**src/rtl/gate_bank_pkg.sv**
```systemverilog
// Shared constants and the per-bit gate operation for gate_bank.
package gate_bank_pkg;

    localparam logic [1:0] MODE_OR  = 2'd0;
    localparam logic [1:0] MODE_AND = 2'd1;
    localparam logic [1:0] MODE_XOR = 2'd2;
    localparam logic [1:0] MODE_NOR = 2'd3;

    function automatic logic gate_op(input logic x, input logic y, input logic [1:0] mode);
        case (mode)
            MODE_OR:  return x | y;
            MODE_AND: return x & y;
            MODE_XOR: return x ^ y;
            default:  return ~(x | y);
        endcase
    endfunction

endpackage

```
**src/rtl/debounce_bit.sv**
```systemverilog
// One input bit: 2-FF synchroniser followed by a stable-count debounce filter.
module debounce_bit #(
    parameter int unsigned DB_CYCLES = 4
) (
    input  logic clk,
    input  logic rst_n,
    input  logic d,
    output logic q
);

    logic s1;
    logic s2;

    always_ff @(posedge clk or negedge rst_n) begin
        if (!rst_n) begin
            s1 <= 1'b0;
            s2 <= 1'b0;
        end else begin
            s1 <= d;
            s2 <= s1;
        end
    end

    generate
        if (DB_CYCLES == 0) begin : g_bypass
            assign q = s2;
        end else begin : g_filter
            localparam int unsigned CW = $clog2(DB_CYCLES + 1);
            localparam logic [CW-1:0] LAST = CW'(DB_CYCLES - 1);

            logic [CW-1:0] cnt;
            logic          f;

            // Any return to the filtered level before acceptance restarts the count.
            always_ff @(posedge clk or negedge rst_n) begin
                if (!rst_n) begin
                    cnt <= '0;
                    f   <= 1'b0;
                end else if (s2 == f) begin
                    cnt <= '0;
                end else if (cnt != LAST) begin
                    cnt <= cnt + CW'(1);
                end else begin
                    f   <= s2;
                    cnt <= '0;
                end
            end

            assign q = f;
        end
    endgenerate

endmodule

```
**src/rtl/gate_bank.sv**
```systemverilog
// Registered multi-channel two-input gate with debounced inputs and a change strobe.
module gate_bank
    import gate_bank_pkg::*;
#(
    parameter int unsigned WIDTH     = 4,
    parameter int unsigned DB_CYCLES = 4
) (
    input  logic             clk,
    input  logic             rst_n,
    input  logic [WIDTH-1:0] a,
    input  logic [WIDTH-1:0] b,
    input  logic [1:0]       mode,
    output logic [WIDTH-1:0] c,
    output logic             c_any,
    output logic             changed
);

    logic [WIDTH-1:0] fa;
    logic [WIDTH-1:0] fb;
    logic [WIDTH-1:0] c_next;
    logic [1:0]       mode_q;

    generate
        for (genvar i = 0; i < int'(WIDTH); i++) begin : g_ch
            debounce_bit #(.DB_CYCLES(DB_CYCLES)) u_db_a (
                .clk   (clk),
                .rst_n (rst_n),
                .d     (a[i]),
                .q     (fa[i])
            );
            debounce_bit #(.DB_CYCLES(DB_CYCLES)) u_db_b (
                .clk   (clk),
                .rst_n (rst_n),
                .d     (b[i]),
                .q     (fb[i])
            );
        end
    endgenerate

    always_comb begin
        c_next = '0;
        for (int i = 0; i < int'(WIDTH); i++) begin
            c_next[i] = gate_op(fa[i], fb[i], mode_q);
        end
    end

    // Only the registered mode feeds the gates, so mode edges cannot glitch c.
    always_ff @(posedge clk or negedge rst_n) begin
        if (!rst_n) begin
            mode_q  <= MODE_OR;
            c       <= '0;
            changed <= 1'b0;
        end else begin
            mode_q  <= mode;
            c       <= c_next;
            changed <= (c_next != c);
        end
    end

    assign c_any = |c;

endmodule

```
**config.mk**
```make
export PLATFORM = asap7
export DESIGN_NAME = gate_bank
export DESIGN_NICKNAME = d
export VERILOG_FILES = /design/src/rtl/gate_bank_pkg.sv /design/src/rtl/debounce_bit.sv /design/src/rtl/gate_bank.sv
export SDC_FILE = /design/constraint.sdc
export NUM_CORES = 1
export LEC_CHECK = 0
export BUFFER_PORTS_ARGS = -buffer_cell BUFx4_ASAP7_75t_R
export CORE_MARGIN = 1.2
export CORE_UTILIZATION = 25
export CORNER = TC
export CTS_CLUSTER_DIAMETER = 15
export DETAILED_ROUTE_END_ITERATION = 8
export GPL_TIMING_DRIVEN = 0
export HOLD_SLACK_MARGIN = 10.0
export PLACE_DENSITY_LB_ADDON = 0.3
export SLEW_MARGIN = 20
export SYNTH_ARGS = -nofsm -noshare
export SYNTH_HDL_FRONTEND = slang
export SYNTH_SLANG_ARGS = --single-unit
```
**constraint.sdc**
```tcl
# times in ps, capacitances in fF
create_clock -name clk -period 250 [get_ports clk]
set_input_delay 37.5 -clock clk [delete_from_list [all_inputs] [get_ports clk]]
set_output_delay 37.5 -clock clk [all_outputs]
set_load 3 [all_outputs]
```
==> Yosys cells after proc, flatten, opt, wreduce, memory -nomap -nowiden <==
Cells that the tools add are included.
{ "totals": {"wordCells": 124, "ff_bits": 55, "output_inout_bits": 6, "inputBits": 12} }
{ "classes": {"n_bitwise": 32, "n_addsub": 8, "muxes": 20, "eq_ne": 19, "n_reduce_logical": 10} }
{ "op_table": {"columns": ["operator", "count"], "rows": [
  ["$mux 3", 16],
  ["$add 3x1->3 const B", 8],
  ["$ne 3x2->1 const B", 8],
  ["$not 1->1", 20],
  ["$reduce_and 2->1", 8],
  ["$pmux 1 s3", 4],
  ["$eq 1x1->1", 8],
  ["$and 1x1->1", 4],
  ["$ne 4x4->1", 1],
  ["$or 1x1->1", 4],
  ["$reduce_or 4->1", 1],
  ["$xor 1x1->1", 4],
  ["$eq 2x1->1 const B", 1],
  ["$eq 2x2->1 const B", 1],
  ["$logic_not 2->1", 1]
]} }

==> Longest topological paths before layout <==
Gate-level depths: netlist (run 1).
{ "depth": {"word_depth": 4, "ltp_mapped": 6, "depth_no_buf": 5} }

==> Hierarchy <==
Synthesis (run 1) repeated with hierarchy kept, for this count alone.
{ "hier_totals": {"hier_cells": 195, "hier_area_um2": 33.709} }
{ "modules_own_cells": {"columns": ["module", "area_each_um2", "instances", "cells_each", "seq_area_each_um2"], "rows": [
  ["debounce_bit", 3.441, 8, 19, 2.274],
  ["gate_bank", 6.182, 1, 43, 2.654]
]} }

==> Least setup slack after synthesis (run 1) <==
OpenSTA, ideal clock, no wires.
{ "synth_timing": {"path_kind": "flip-flop to flip-flop", "start": "register g_ch[2].u_db_a.g_filter.f", "end": "register changed", "period_less_slack_ps": 222.6, "arrival_ps": 214.1, "path_buffers": 1, "path_stages_with_launch": 6, "required_ps": 241.5, "setup_time_ps": 8.5, "setup_slack_ps": 27.4, "path_cell_list": "DFFASRHQNx1 -> XOR2x2 -> AO221x1 -> BUFx6f -> XNOR2x1 -> OR4x1"} }
{ "synth_between": {"elab_chain_cells": 4, "elab_cells_between_ends": 6, "classes_between": "eq/ne (1); mux (1); bitwise (4)"} }
{ "synth_lines": {"columns": ["item", "line", "text"], "rows": [
  ["from (decl)", "debounce_bit.sv:32", "logic f;"],
  ["from (signal assigned)", "debounce_bit.sv:38", "f <= 1'b0;"],
  ["from (signal assigned)", "debounce_bit.sv:44", "f <= s2;"],
  ["$or 1x1->1", "gate_bank_pkg.sv:11, gate_bank_pkg.sv:14", null],
  ["$not 1->1", "gate_bank_pkg.sv:14", "default: return ~(x | y);"],
  ["$pmux 1 s3 (*)", "gate_bank_pkg.sv:10", "case (mode)"],
  ["net c_next[2]", "gate_bank.sv:20", "logic [WIDTH-1:0] c_next;"],
  ["$ne 4x4->1 (*)", "gate_bank.sv:56", "changed <= (c_next != c);"],
  ["to (signal assigned)", "gate_bank.sv:56", null],
  ["to (decl)", "gate_bank.sv:15", "output logic changed"]
]} }
The timed path passes the listed nets; every way through them passes the cells marked *.
A chain may end at the register's enable or synchronous reset.

==> Worst setup path after layout (run 1) <==
{ "layout_timing": {"start": "register mode_q[1]", "end": "register changed"} }
{ "layout_between": {"elab_chain_cells": 3, "elab_cells_between_ends": 8, "classes_between": "eq/ne (3); mux (4); reduce/logical (1)"} }
{ "layout_lines": {"columns": ["item", "line", "text"], "rows": [
  ["from (decl)", "gate_bank.sv:21", "logic [1:0] mode_q;"],
  ["from (signal assigned)", "gate_bank.sv:54", "mode_q <= mode;"],
  ["$eq 2x2->1, or another cell as far along", "gate_bank_pkg.sv:10", null],
  ["$pmux 1 s3 (*)", "gate_bank_pkg.sv:10", null],
  ["net c_next[2]", "gate_bank.sv:20", null],
  ["$ne 4x4->1 (*)", "gate_bank.sv:56", null]
]} }
Marked as above.

==> results_dict.tcl, run 1 <==
set metrics [dict create \
    outcome "complete, no violations" \
    critPathSlowestCell "DFFASRHQNx1" \
    cts_tree "built" \
    rsz0062_at_grt "false" \
    path_buf_inv 2 \
    synth_seq_cells 55 \
    clk_pin_slew_ps 27 \
    die_w_um 13.91 \
    slowest_delay_ps 87 \
    final_max_slew_viol_count 0 \
    synth_fa_ha_area_share_pct 0 \
    use_m4_pct 1.165 \
    grt_max_degree 56 \
    cts-root-buf "BUFx4" \
    clock_latency_ps 58 \
    p_sw_uw 270.8 \
    synth_cell_types 21 \
    via_count 1771 \
    finalHoldViolCount 0 \
    p_int_uw 565.5 \
    grt_pass1_wl_um 744 \
    reg2reg_slack_ps 9 \
    gr-usage-m3_pct 5.667 \
    setup_violations 0 \
    clock_path_buffers 2 \
    reg2reg_depth 6 \
    power_frac_seq_pct 45.6 \
    die_h_um 13.91 \
    drive_above_1_share_pct 34.41 \
    die_area_um2 193.5 \
    clock_skew_ps 3.773 \
    fin_tns_setup_ps 0 \
    routedWlPerCell_um 1.135 \
    finalPower_uw 836.3 \
    core-area_um2 129.8 \
    dpl.hpwl_um 286.9 \
    ys_warn_count 1 \
    arrival_ps 283 \
    grtUsageTotal_pct 2.879 \
    yosys.area_share.simple_pct 11.22 \
    cts_resized 0 \
    power_density_mw_per_mm2 20010 \
    area_delta_synth_final_pct 26.14 \
    critical_path.top_delay_family "flip-flops" \
    synth_comb_area_leader "simple AND/OR/NAND/NOR gates" \
    p_clk_share_pct 13.5 \
    antennaDiodeCount 0 \
    use_m2_pct 6.284 \
    cts_sinks 55 \
    worstPathMaxFanout 5 \
    ant_nets 0 \
    yosysSeqAreaShare_pct 62.94 \
    path_class "reg2reg" \
    firstDrtPassIters 2 \
    maxSlewHeadroom_pct 56.18 \
    gp_congestion 0.4928 \
    nNetsFinal 292 \
    drc 0 \
    p_leak_nw 24.01 \
    cts_hold_buf 21 \
    nFillCells 606 \
    top_usage_layer "M2" \
    numCtsBuffers 5 \
    required_ps 292 \
    worst-path-stages 6 \
    post_drt_via_cell_ratio 4.879 \
    holdWs_ps 12.42 \
    fp-row-count 42 \
    synthXorXnorAreaFrac_pct 10.26 \
    start_kind "register" \
    worst_pin_slew_ps 140.2 \
    final_util_pct 32.19 \
    fin_crit_sh_pct 96.27 \
    cts_setup_buffers 0 \
    seqCellArea_um2 20.85 \
    ir_drop_mv 3.804 \
    finalWirelength_um 412 \
    syn_inst 181 \
    layout_min_cycle_time_ps 240.7 \
    start_util_pct 25.52 \
    syn_area_um2 33.13 \
    synth_compound_area_share_pct 9.507 \
    io_pins 18 \
    cts-htree-levels 2 \
    multi_input_area_um2 10.26 \
    maxCapViolCount 0 \
    p_comb_share_pct 40.9 \
    grt-ovfl-total 0 \
    hp-class "in2async" \
    cp-end-kind "register" \
    max_freq_mhz 4155 \
    drt-initial-drc-count 47 \
    switching_share_pct 32.37 \
    r2r_start "mode_q[1]" \
    synth.avg_cell_area_um2 0.1830 \
    critPathLaunch "mode_q[1]" \
    cp_cell_sequence "INVx2 -> AND4x1 -> AO221x1 -> BUFx6f -> XNOR2x1 -> OR4x1" \
    grt_pass1_vias 1753 \
    io_buffers 17 \
]
==> final timing paths <==
check	end
worst max-delay path	changed
worst max register to register	changed
worst min-delay path	g_ch[1].u_db_a.g_filter.cnt[1]
max in group asynchronous	g_ch[1].u_db_b.s2
min in group clk	g_ch[1].u_db_a.s1
worst min register to register	g_ch[0].u_db_b.s2
==> final cells by class <==
cell class	instances	area share [%]
Tie cell	55	5.757
Multi-Input combinational cell	89	24.56
Clock buffer	6	1.396
Buffer	4	1.256
Sequential cell	55	49.90
Timing Repair Buffer	38	7.816
Inverter	32	3.454
Tap cell	84	5.862
==> worst register-to-register path, stage delays in order (launching register included) <==
cell and delay [ps]:
DFFASRHQNx1 87, INVx2 24, AND4x1 32, AO221x1 23, BUFx6f 19, XNOR2x1 20
OR4x1 19
==> sequential cells by signal, indices dropped and copies added, names as in the netlist, 4 cells and up <==
name,count
g_ch.u_db_b.s2,4
g_ch.u_db_b.g_filter.cnt,12
g_ch.u_db_a.s2,4
g_ch.u_db_b.s1,4
g_ch.u_db_a.g_filter.cnt,12
g_ch.u_db_b.q,4
g_ch.u_db_a.s1,4
g_ch.u_db_a.q,4
c,4
==> power by group through the flow <==
stage / Clock [mW] / Combinational, mW / Sequential, mW
after floorplan: 0 / 0.291 / 0.381
after global placement: 0 / 0.334 / 0.388
after detailed placement: 0 / 0.337 / 0.390
after CTS: 0.119 / 0.344 / 0.383
after global routing: 0.125 / 0.360 / 0.388
final: 0.113 / 0.342 / 0.382
==> cell families after synthesis <==
logic type             count (synthesis)
flip-flops                            55
AND/OR/NAND/NOR                       42
buffers and inverters                 36
AO/OA/AOI/OAI                         26
XOR/XNOR                              21
other                                  1
==> cells in the final DEF (no fill, tap or decap), types with 8 or more instances in the layout <==
master        n
DFFASRHQNx1  55
TIEHIx1      55
INVx1        30
BUFx4        22
BUFx2        22
XOR2x2       17
AND2x2       16
NOR2x1       12
AOI21x1      11
OA211x2       8
OR3x1         8
==> layer usage <==
metal / wire length, µm / share of wire (%)
M2: 176 / 43
M3: 203 / 49
M4: 19 / 4.6
M5: 12 / 2.9
M6: 0 / 0
M7: 0 / 0
==> synth_stat cells <==
library cell,n,area [µm²]
OA22x2,3,0.4374
XOR2x2,17,2.726
XNOR2x2,2,0.3208
BUFx6f,3,0.4374
OA211x2,8,0.9331
OR3x1,8,0.6998
BUFx3,1,0.08748
AND2x2,16,1.400
OR4x1,1,0.1021
OAI21x1,3,0.3499
AO221x1,1,0.1458
NOR2x1,12,1.050
XNOR2x1,2,0.3499
INVx2,1,0.05832
DFFASRHQNx1,55,20.85
AND4x1,2,0.2041
INVx1,30,1.312
AOI21x1,11,1.283
AND3x1,3,0.2624
TIEHIx1,1,0.04374
INVx3,1,0.07290
==> through the flow <==
| stage | area (µm²) | worst slack, ps | cells |
|---|---|---|---|
| 6_report | 41.79 | 9.333 | 363 |
| 5_1_grt | 41.79 | 1.757 | 363 |
| 2_1_floorplan | 35.49 | 27.44 | 235 |
| 3_5_place_dp | 39.67 | 12.26 | 336 |
| 4_1_cts | 41.79 | 7.545 | 363 |
| 3_3_place_gp | 39.67 | 12.86 | 336 |
No activity file was read; power rests on OpenSTA's default activity.
==> run 2: changes to the inputs <==
--- a/config.mk
+++ b/config.mk
@@ -5,6 +5,7 @@
 export SDC_FILE = /design/constraint.sdc
 export NUM_CORES = 1
 export LEC_CHECK = 0
+export ABC_AREA = 1
 export BUFFER_PORTS_ARGS = -buffer_cell BUFx4_ASAP7_75t_R
 export CORE_MARGIN = 1.2
 export CORE_UTILIZATION = 25
@@ -17,4 +18,6 @@
 export SLEW_MARGIN = 20
 export SYNTH_ARGS = -nofsm -noshare
 export SYNTH_HDL_FRONTEND = slang
+export SYNTH_HIERARCHICAL = 1
+export SYNTH_MINIMUM_KEEP_SIZE = 0
 export SYNTH_SLANG_ARGS = --single-unit
==> run 2 against run 1 <==
Combinational power rose by 43%; sequential power barely moved; sequential cell count did not move; clock skew rose by 0.052 ps; global-route usage rose by 0.19 points; sequential share of layout area fell by 8.9 points; synthesized area rose by 24%; critical endpoint unchanged; largest cell class unchanged; largest power group is now combinational cells.
==> results_dict.tcl, run 2 <==
set metrics [dict create \
    outcome "complete, no violations" \
    p_int_uw 574.4 \
    hp-class "in2async" \
    syn_inst 247 \
    maxSlewHeadroom_pct 56.10 \
    synth_ff_type "DFFASRHQNx1" \
    via_count 2048 \
    grt_pass1_wl_um 902 \
    ant_nets 0 \
    die_area_um2 231.8 \
    layout_min_cycle_time_ps 241.1 \
    fin_crit_sh_pct 96.43 \
    reg_top3 "g_ch.u_db_a/g_filter.cnt: 12 flops, g_ch.u_db_b/g_filter.cnt: 12 flops" \
    post-synth-top-count-cell "DFFASRHQNx1" \
    grt-ovfl-total 0 \
    synthTopCellsByCount "DFFASRHQNx1 (55), INVx1 (44), NOR2x2 (26), NAND2x1 (23), NOR2x1 (13)" \
    holdWs_ps 13.93 \
    reg2reg_depth 8 \
    die_h_um 15.22 \
    drc 0 \
    cts_sinks 55 \
    dp_slack_ps -0.9085 \
    path_class "reg2reg" \
    final_cell_mix "DFFASRHQNx1 (55), TIEHIx1 (55), INVx1 (43), NOR2x2 (26)" \
    synth_cell_types 22 \
    die_w_um 15.22 \
    arrival_ps 286 \
    fp-row-count 46 \
    cts-htree-levels 2 \
    gp_congestion 0.5037 \
    worstPathMaxFanout 6 \
    synth_top_cell_area_share_pct 50.71 \
    core-area_um2 158.3 \
    p_sw_uw 446.9 \
    ir_drop_mv 3.637 \
    maxCapViolCount 0 \
    numCtsBuffers 5 \
    dpl.hpwl_um 372.2 \
    finalWirelength_um 507 \
    grt_pass1_vias 2067 \
    cp-end-kind "register" \
    cts_tree "built" \
    critical_path.top_delay_family "simple AND/OR/NAND/NOR gates" \
    power_frac_seq_pct 37.4 \
    p_clk_share_pct 14.6 \
    nFillCells 753 \
    layout_setup_ws_ps 8.927 \
    switching_share_pct 43.75 \
    instances_no_fill 440 \
    synthTopCellsByArea "DFFASRHQNx1 (51%), NOR2x2 (9.2%), NOR3x2 (5.7%)" \
    drive_above_1_share_pct 34.48 \
    max_freq_mhz 4148 \
    ys_warn_count 40 \
    clk_pin_slew_ps 28 \
    p_leak_nw 29.12 \
    power_density_mw_per_mm2 20100 \
    syn_area_um2 41.12 \
    io_pins 18 \
    area_delta_synth_final_pct 23.62 \
    p_comb_share_pct 48.0 \
    path_buf_inv 1 \
    yosysSeqAreaShare_pct 50.71 \
    synth_top_cell_by_area "DFFASRHQNx1" \
    clock_latency_ps 60 \
    grt_max_degree 56 \
    worst_pin_slew_ps 140.5 \
    setup_violations 0 \
    cp_cell_sequence "BUFx6f -> NOR2x2 -> NAND2x1 -> NAND2x1 -> NOR2x1 -> XOR2x2 -> NOR2x1 -> NAND2x2" \
    final_max_slew_viol_count 0 \
    post_drt_via_cell_ratio 4.655 \
    reg2reg_slack_ps 9 \
    synth_seq_cells 55 \
    io_buffers 17 \
    required_ps 295 \
    synth.avg_cell_area_um2 0.1665 \
    finalHoldViolCount 0 \
    asyncSetResetFlopFracSynth_pct 100.0 \
    finalPower_mw 1.021 \
    nNetsFinal 359 \
    dp.cells 402 \
    grtUsageTotal_pct 3.065 \
    drt-initial-drc-count 20 \
    clock_path_buffers 2 \
    slowest_delay_ps 67 \
    antennaDiodeCount 0 \
    r2r_start "mode_q[1]" \
    firstDrtPassIters 2 \
    rsz0062_at_grt "false" \
    worst_r2r_endpoint "changed" \
    cts-root-buf "BUFx4" \
    start_util_pct 25.98 \
    critPathSlowestCell "DFFASRHQNx1" \
    start_kind "register" \
    clock_skew_ps 3.825 \
    routedWlPerCell_um 1.152 \
]
-- run 2: cell types whose count changed after synthesis, moves of 12 or more --
cell / previous run / this run
NAND3x1: 0 / 12
XOR2x2: 17 / 2
INVx1: 30 / 44
NAND2x1: 0 / 23
NOR2x2: 0 / 26
AND2x2: 16 / 2
-- run 2: layer usage --
layer	up-vias	routed length, µm	track usage, %
M4	12	21	1.215
M3	31	247	5.789
M5	0	19	1.533
M2	1170	218	6.559
M6	0	0	0
M7	-	0	0
M1	835	-	-
-- run 2: worst max-delay path by stage --
stage,depth (start not counted),slack (ps),startpoint,end
after CTS,3,2,c[1],c_any
after detailed placement,7,-0.9,mode_q[0],changed
final,8,9,mode_q[1],changed
after global placement,7,-0.3,mode_q[0],changed
after global routing,7,0.2,mode_q[0],changed
after floorplan,7,17,mode_q[0],changed
-- run 2: what timing repair did --
action                                 4_1_cts  5_1_grt
pin swaps                                    0        1
endpoints found under the hold margin       65        2
setup endpoints to repair                    2        2
resized for setup                            2        0
setup buffers                                2        5
hold buffers                                21        2
-- run 2: per-stage QoR --
step	cell area (µm²)	util (%)	TNS, ps
final	50.83	32.11	0
after CTS	50.24	31.74	0
after detailed placement	47.55	30.04	-0.9085
after global routing	50.83	32.11	0
after global placement	47.55	30.04	-0.3315
after floorplan	43.13	-	0
-- run 2: worst register-to-register path: cells and delay by family, from the launching register on --
family	cells	stage delay (ps)
XOR/XNOR	1	35
AND/OR/NAND/NOR	6	95
flip-flops	1	67
buffers and inverters	1	28
-- run 2: final cells by class --
class                   count  area [µm²]  share of cell area, %
multi-input cells         122       16.75                  32.96
well taps                  92       2.683                  5.278
flip-flops and latches     55       20.85                  41.02
clock buffers               7      0.8894                  1.750
inverters                  60       2.989                  5.881
tie cells                  55       2.406                  4.733
plain buffers               1      0.1458                 0.2869
clock inverters             1     0.07290                 0.1434
repair buffers             47       4.039                  7.946
-- run 2: cells by family after synthesis --
logic type | count (synthesis) | synth area share [%]
AND/OR/NAND/NOR | 86 | 28.26
buffers and inverters | 61 | 7.589
flip-flops | 55 | 50.71
XOR/XNOR | 19 | 7.730
AO/OA/AOI/OAI | 17 | 4.752
other | 9 | 0.9574
-- run 2: power by group through the flow --
stage                     sequential (mW)  clock [mW]  combinational [mW]
final                               0.382       0.149               0.490
after global routing                0.388       0.164               0.517
after CTS                           0.385       0.157               0.477
after detailed placement            0.393           0               0.465
after global placement              0.391           0               0.459
after floorplan                     0.386           0               0.410
